## src/rtl/shift_reg_window.sv

```systemverilog
// Sliding-window generator for raster-scan pixel streams: a flop-based delay line
// spanning (block_height-1) lines plus block_width pixels, tapped into a flat window bus.
module shift_reg_window #(
    parameter int pixel_depth  = 8,
    parameter int frame_width  = 200,
    parameter int block_width  = 3,
    parameter int block_height = 3
) (
    input  logic                                          clk,
    input  logic                                          rst,
    input  logic                                          en,
    input  logic [pixel_depth-1:0]                        pixel_in,
    output logic [pixel_depth*block_width*block_height-1:0] window_out
);

    localparam int LINE_DEPTH = frame_width * (block_height - 1) + block_width;

    logic [pixel_depth-1:0] line_q [LINE_DEPTH];
    logic [pixel_depth-1:0] line_d [LINE_DEPTH];

    // Next-state of the delay line: shift by one stage on an enabled clock, else hold.
    always_comb begin
        line_d = line_q;
        if (en) begin
            line_d[0] = pixel_in;
            for (int i = 1; i < LINE_DEPTH; i++) begin
                line_d[i] = line_q[i - 1];
            end
        end else begin
            line_d = line_q;
        end
    end

    // Delay-line storage; every stage clears asynchronously so no RAM is inferred.
    always_ff @(posedge clk or posedge rst) begin
        if (rst) begin
            for (int i = 0; i < LINE_DEPTH; i++) begin
                line_q[i] <= '0;
            end
        end else begin
            line_q <= line_d;
        end
    end

    // Element k = r*block_width + c taps stage r*frame_width + c; pure wiring from flops.
    for (genvar r = 0; r < block_height; r++) begin : g_row
        for (genvar c = 0; c < block_width; c++) begin : g_col
            assign window_out[(r*block_width + c)*pixel_depth +: pixel_depth] =
                line_q[r*frame_width + c];
        end
    end

endmodule

```

## config.mk

```make
export PLATFORM = asap7
export DESIGN_NAME = shift_reg_window
export DESIGN_NICKNAME = d
export VERILOG_FILES = /design/src/rtl/shift_reg_window.sv
export SDC_FILE = /design/constraint.sdc
export NUM_CORES = 2
export LEC_CHECK = 0
export BUFFER_PORTS_ARGS = -buffer_cell BUFx2_ASAP7_75t_R
export CAP_MARGIN = 20
export CORE_MARGIN = 1
export CORE_UTILIZATION = 56
export CORNER = BC
export DETAILED_ROUTE_END_ITERATION = 8
export PLACE_DENSITY = 0.81
export RECOVER_POWER = 100
export SLEW_MARGIN = 20
export SYNTH_ARGS = -nofsm -noshare
export SYNTH_HDL_FRONTEND = slang
export SYNTH_SLANG_ARGS = --single-unit
export TNS_END_PERCENT = 100
```

## constraint.sdc

```tcl
# times in ps, capacitances in fF
create_clock -name clk -period 6130 [get_ports clk]
set_input_delay 306.5 -clock clk [delete_from_list [all_inputs] [get_ports clk]]
set_output_delay 306.5 -clock clk [all_outputs]
set_load 2 [all_outputs]
```

==> key figures <==
Timing
  • Rel. slew slack: -74.7%
  • Final Hold Fails: 0
  • RSZ-0062 raised after global routing: no
  • Fin crit period: 1541 ps
  • Final-report setup violation count: 0
  • Final WS setup: 4589 ps
  • Slew Limit Fails: 5077
  • Worst Tran Pin Value: 559 ps
  • Clk_skew: 12.5 ps
  • Setup TNS: 0 ps
  • F_max: 0.649 GHz
  • Period utilization: 25.1%

Global routing
  • Routing usage on M4: 1.04%
  • First-pass GRT wire length: 44000 microns
  • Remaining global-route overflow: 0
  • Largest net degree at the start of global routing: 143
  • GR peak layer: M2
  • Total track usage: 7.64%
  • GR M3 Demand/Resource: 16.2%
  • M2 global-route usage: 19.4%
  • Number of global-route vias before repair: 101000

Flow run
  • Max-cap violations: 40

Drt
  • Residual DRC: 0
  • 1st-iter DRT viols: 3983
  • Drt pass-1 iters: 4
  • Via density: 6.28
  • DRT antenna net count: 0
  • Final WL: 24700 microns
  • Via count: 109000
  • WL/cell: 1.43 microns

Finish
  • Nets: 16500
  • # fillers: 17600
  • Antenna Cells: 0
  • Area delta synth->final: 9.05%
  • Commonest non-fill, non-tap cells in the layout: INVx1 (3233), NAND2x1 (3224), OA21x2 (3224), DFFASRHQNx1 (3224), TIEHIx1 (3224)
  • Share of cells above drive strength 1: 22.4%
  • Commonest non-fill, non-tap cell in the layout: INVx1

Power and ir drop
  • Sw Ratio: 26.4%
  • PD cells: 909 nW/um^2
  • Internal: 1.50 mW
  • Psw: 0.537 mW
  • Sequential share of power: 50.1%
  • Pleak: 1150 nW
  • Worst VDD drop: 0.000515 V
  • Comb pwr share: 16.5%
  • Clk network pwr share: 33.5%

CTS
  • CTS tree: done
  • CTS buffer count: 162
  • Hold_buf cts: 0
  • H-tree Lvls: 4
  • Clock latency on the worst-skew pair: 106 ps
  • # Post-CTS Setup Buffers: 0
  • Clock Pin Slew Worst Setup and Hold Paths: 25 ps
  • Root Driver: BUFx16f
  • CTS Sinks: 3224
  • Clk buf depth: 4
  • Post-CTS sizing: 0

Logic synthesis
  • #FFs+latches synth: 3224
  • Cell Area, Synth: 2050 sq um
  • Cells after Synth: 13700
  • Count of different cell masters after synthesis: 10
  • Yosys warning count: 1
  • Register area share after synthesis: 59.5%
  • Post-Syn Area per Cell: 0.150 sq um

Worst setup path
  • FF-to-FF path depth: 2
  • Critical-path maximum fanout: 140
  • CP arrival: 1619 ps
  • Crit path max-delay family: buffers and inverters
  • Crit-path slowest cell: BUFx2
  • Most used cell along the critical path: BUFx2
  • RR Startpoint: line_q[956]
  • CP peak stage delay: 187 ps
  • Cell Chain, Critical Path: BUFx2, BUFx2, BUFx2, BUFx2, BUFx2, BUFx2, BUFx2, OA21x2
  • Worst path required time: 6208 ps
  • Worst R2R End: line_q[948]
  • Critical setup path kind: in2reg
  • Worst setup SP type: primary input
  • Crit end category: register
  • CP bufs+invs: 7
  • R2r setup slk: 6025 ps

Hold path
  • Hold path depth: 2
  • Worst Hold Class: reg2reg
  • Worst Min Path Start: line_q[908]
  • Min-Delay Endpoint: line_q[900]

Placed design
  • Dpl ws: 5178 ps
  • RePlAce Congestion: 0.523
  • Dpl hpwl: 14900 microns
  • Buffers added on ports: 82

Floorplan
  • IO Count: 83
  • Die Width: 62.5 microns
  • Die Area: 3910 sq um
  • Initial Utilization: 56.4%
  • Die extent in y: 62.5 microns
  • Core ar.: 3640 sq um
  • Row cnt: 223

Run status
  • Failing checks: capacitance limit, slew limit
  • Status: complete, but fails checks
## state kept, by name, indices dropped and copies added, names as in the netlist
register / count
line_q: 3152
window_out: 72
## how the worst max path moves through the flow
stage,from,to,depth (start not counted)
after floorplan,rst,line_q[1000],1
after global placement,en,line_q[1088],8
after detailed placement,en,line_q[1096],8
after CTS,en,line_q[1064],8
after global routing,en,line_q[1296],8
final,en,line_q[1032],8
## layer usage
layer | part of all wire, % | routed length, microns | vias to the layer above
M5 | 1.7 | 428 | 0
M4 | 5.6 | 1390 | 300
M6 | 0 | 0 | 0
M3 | 52 | 12900 | 3277
M1 | - | - | 42800
M7 | 0 | 0 | -
M2 | 40 | 9950 | 62200
## metrics by stage
stage / std cells / hold WS, ps / power, mW / utilization (%) / instance area [sq um]
finish: 17300 / 33.2 / 2.03 / 61.5 / 2240
global route: 17300 / 35.3 / 2.09 / 61.5 / 2240
CTS: 17300 / 34.8 / 2.04 / 61.6 / 2240
detailed placement: 17000 / 46.4 / 1.36 / 59.2 / 2150
global placement: 17000 / 45.8 / 1.36 / 59.2 / 2150
floorplan: 16900 / 45.1 / 1.51 / - / 2190
## cell usage after synthesis, drive strengths merged
| cell | instances | area, sq um |
|---|---|---|
| BUF | 789 | 78.0 |
| TIEHI | 1 | 0.0437 |
| OA21 | 3224 | 329 |
| DFFASRHQN | 3224 | 1220 |
| INV | 3233 | 141 |
| NAND2 | 3224 | 282 |
## cell type report
cell class                      instances  area, sq um  share of cell area, %
Clock buffer                          233         81.9                   3.66
Clock inverter                         57         6.68                  0.298
Inverter                             3233          141                   6.32
Multi-Input combinational cell       6448          611                   27.3
Sequential cell                      3224         1220                   54.6
Tap cell                              671         19.6                  0.874
Tie cell                             3224          141                   6.30
Timing Repair Buffer                  201         14.7                  0.655
## power by group through the flow
stage	combinational [mW]	sequential [mW]	clock, mW
6_report	0.335	1.02	0.681
5_1_grt	0.356	1.03	0.711
4_1_cts	0.331	1.02	0.690
3_5_place_dp	0.330	1.03	0
3_3_place_gp	0.323	1.03	0
2_1_floorplan	0.319	1.19	0
## worst reg2reg max path, stage by stage (launching register included)
cell and delay [ps]:
DFFASRHQNx1 48, NAND2x1 11, OA21x2 21
## cells by family after synthesis
| family | share of synthesized area [%] |
|---|---|
| buffers and inverters | 10.7 |
| AOI/OAI and AO/OA | 16.0 |
| DFF | 59.5 |
| and+or+nand+nor | 13.7 |
| other | 0.00213 |
No activity file was read; power rests on OpenSTA's default activity.
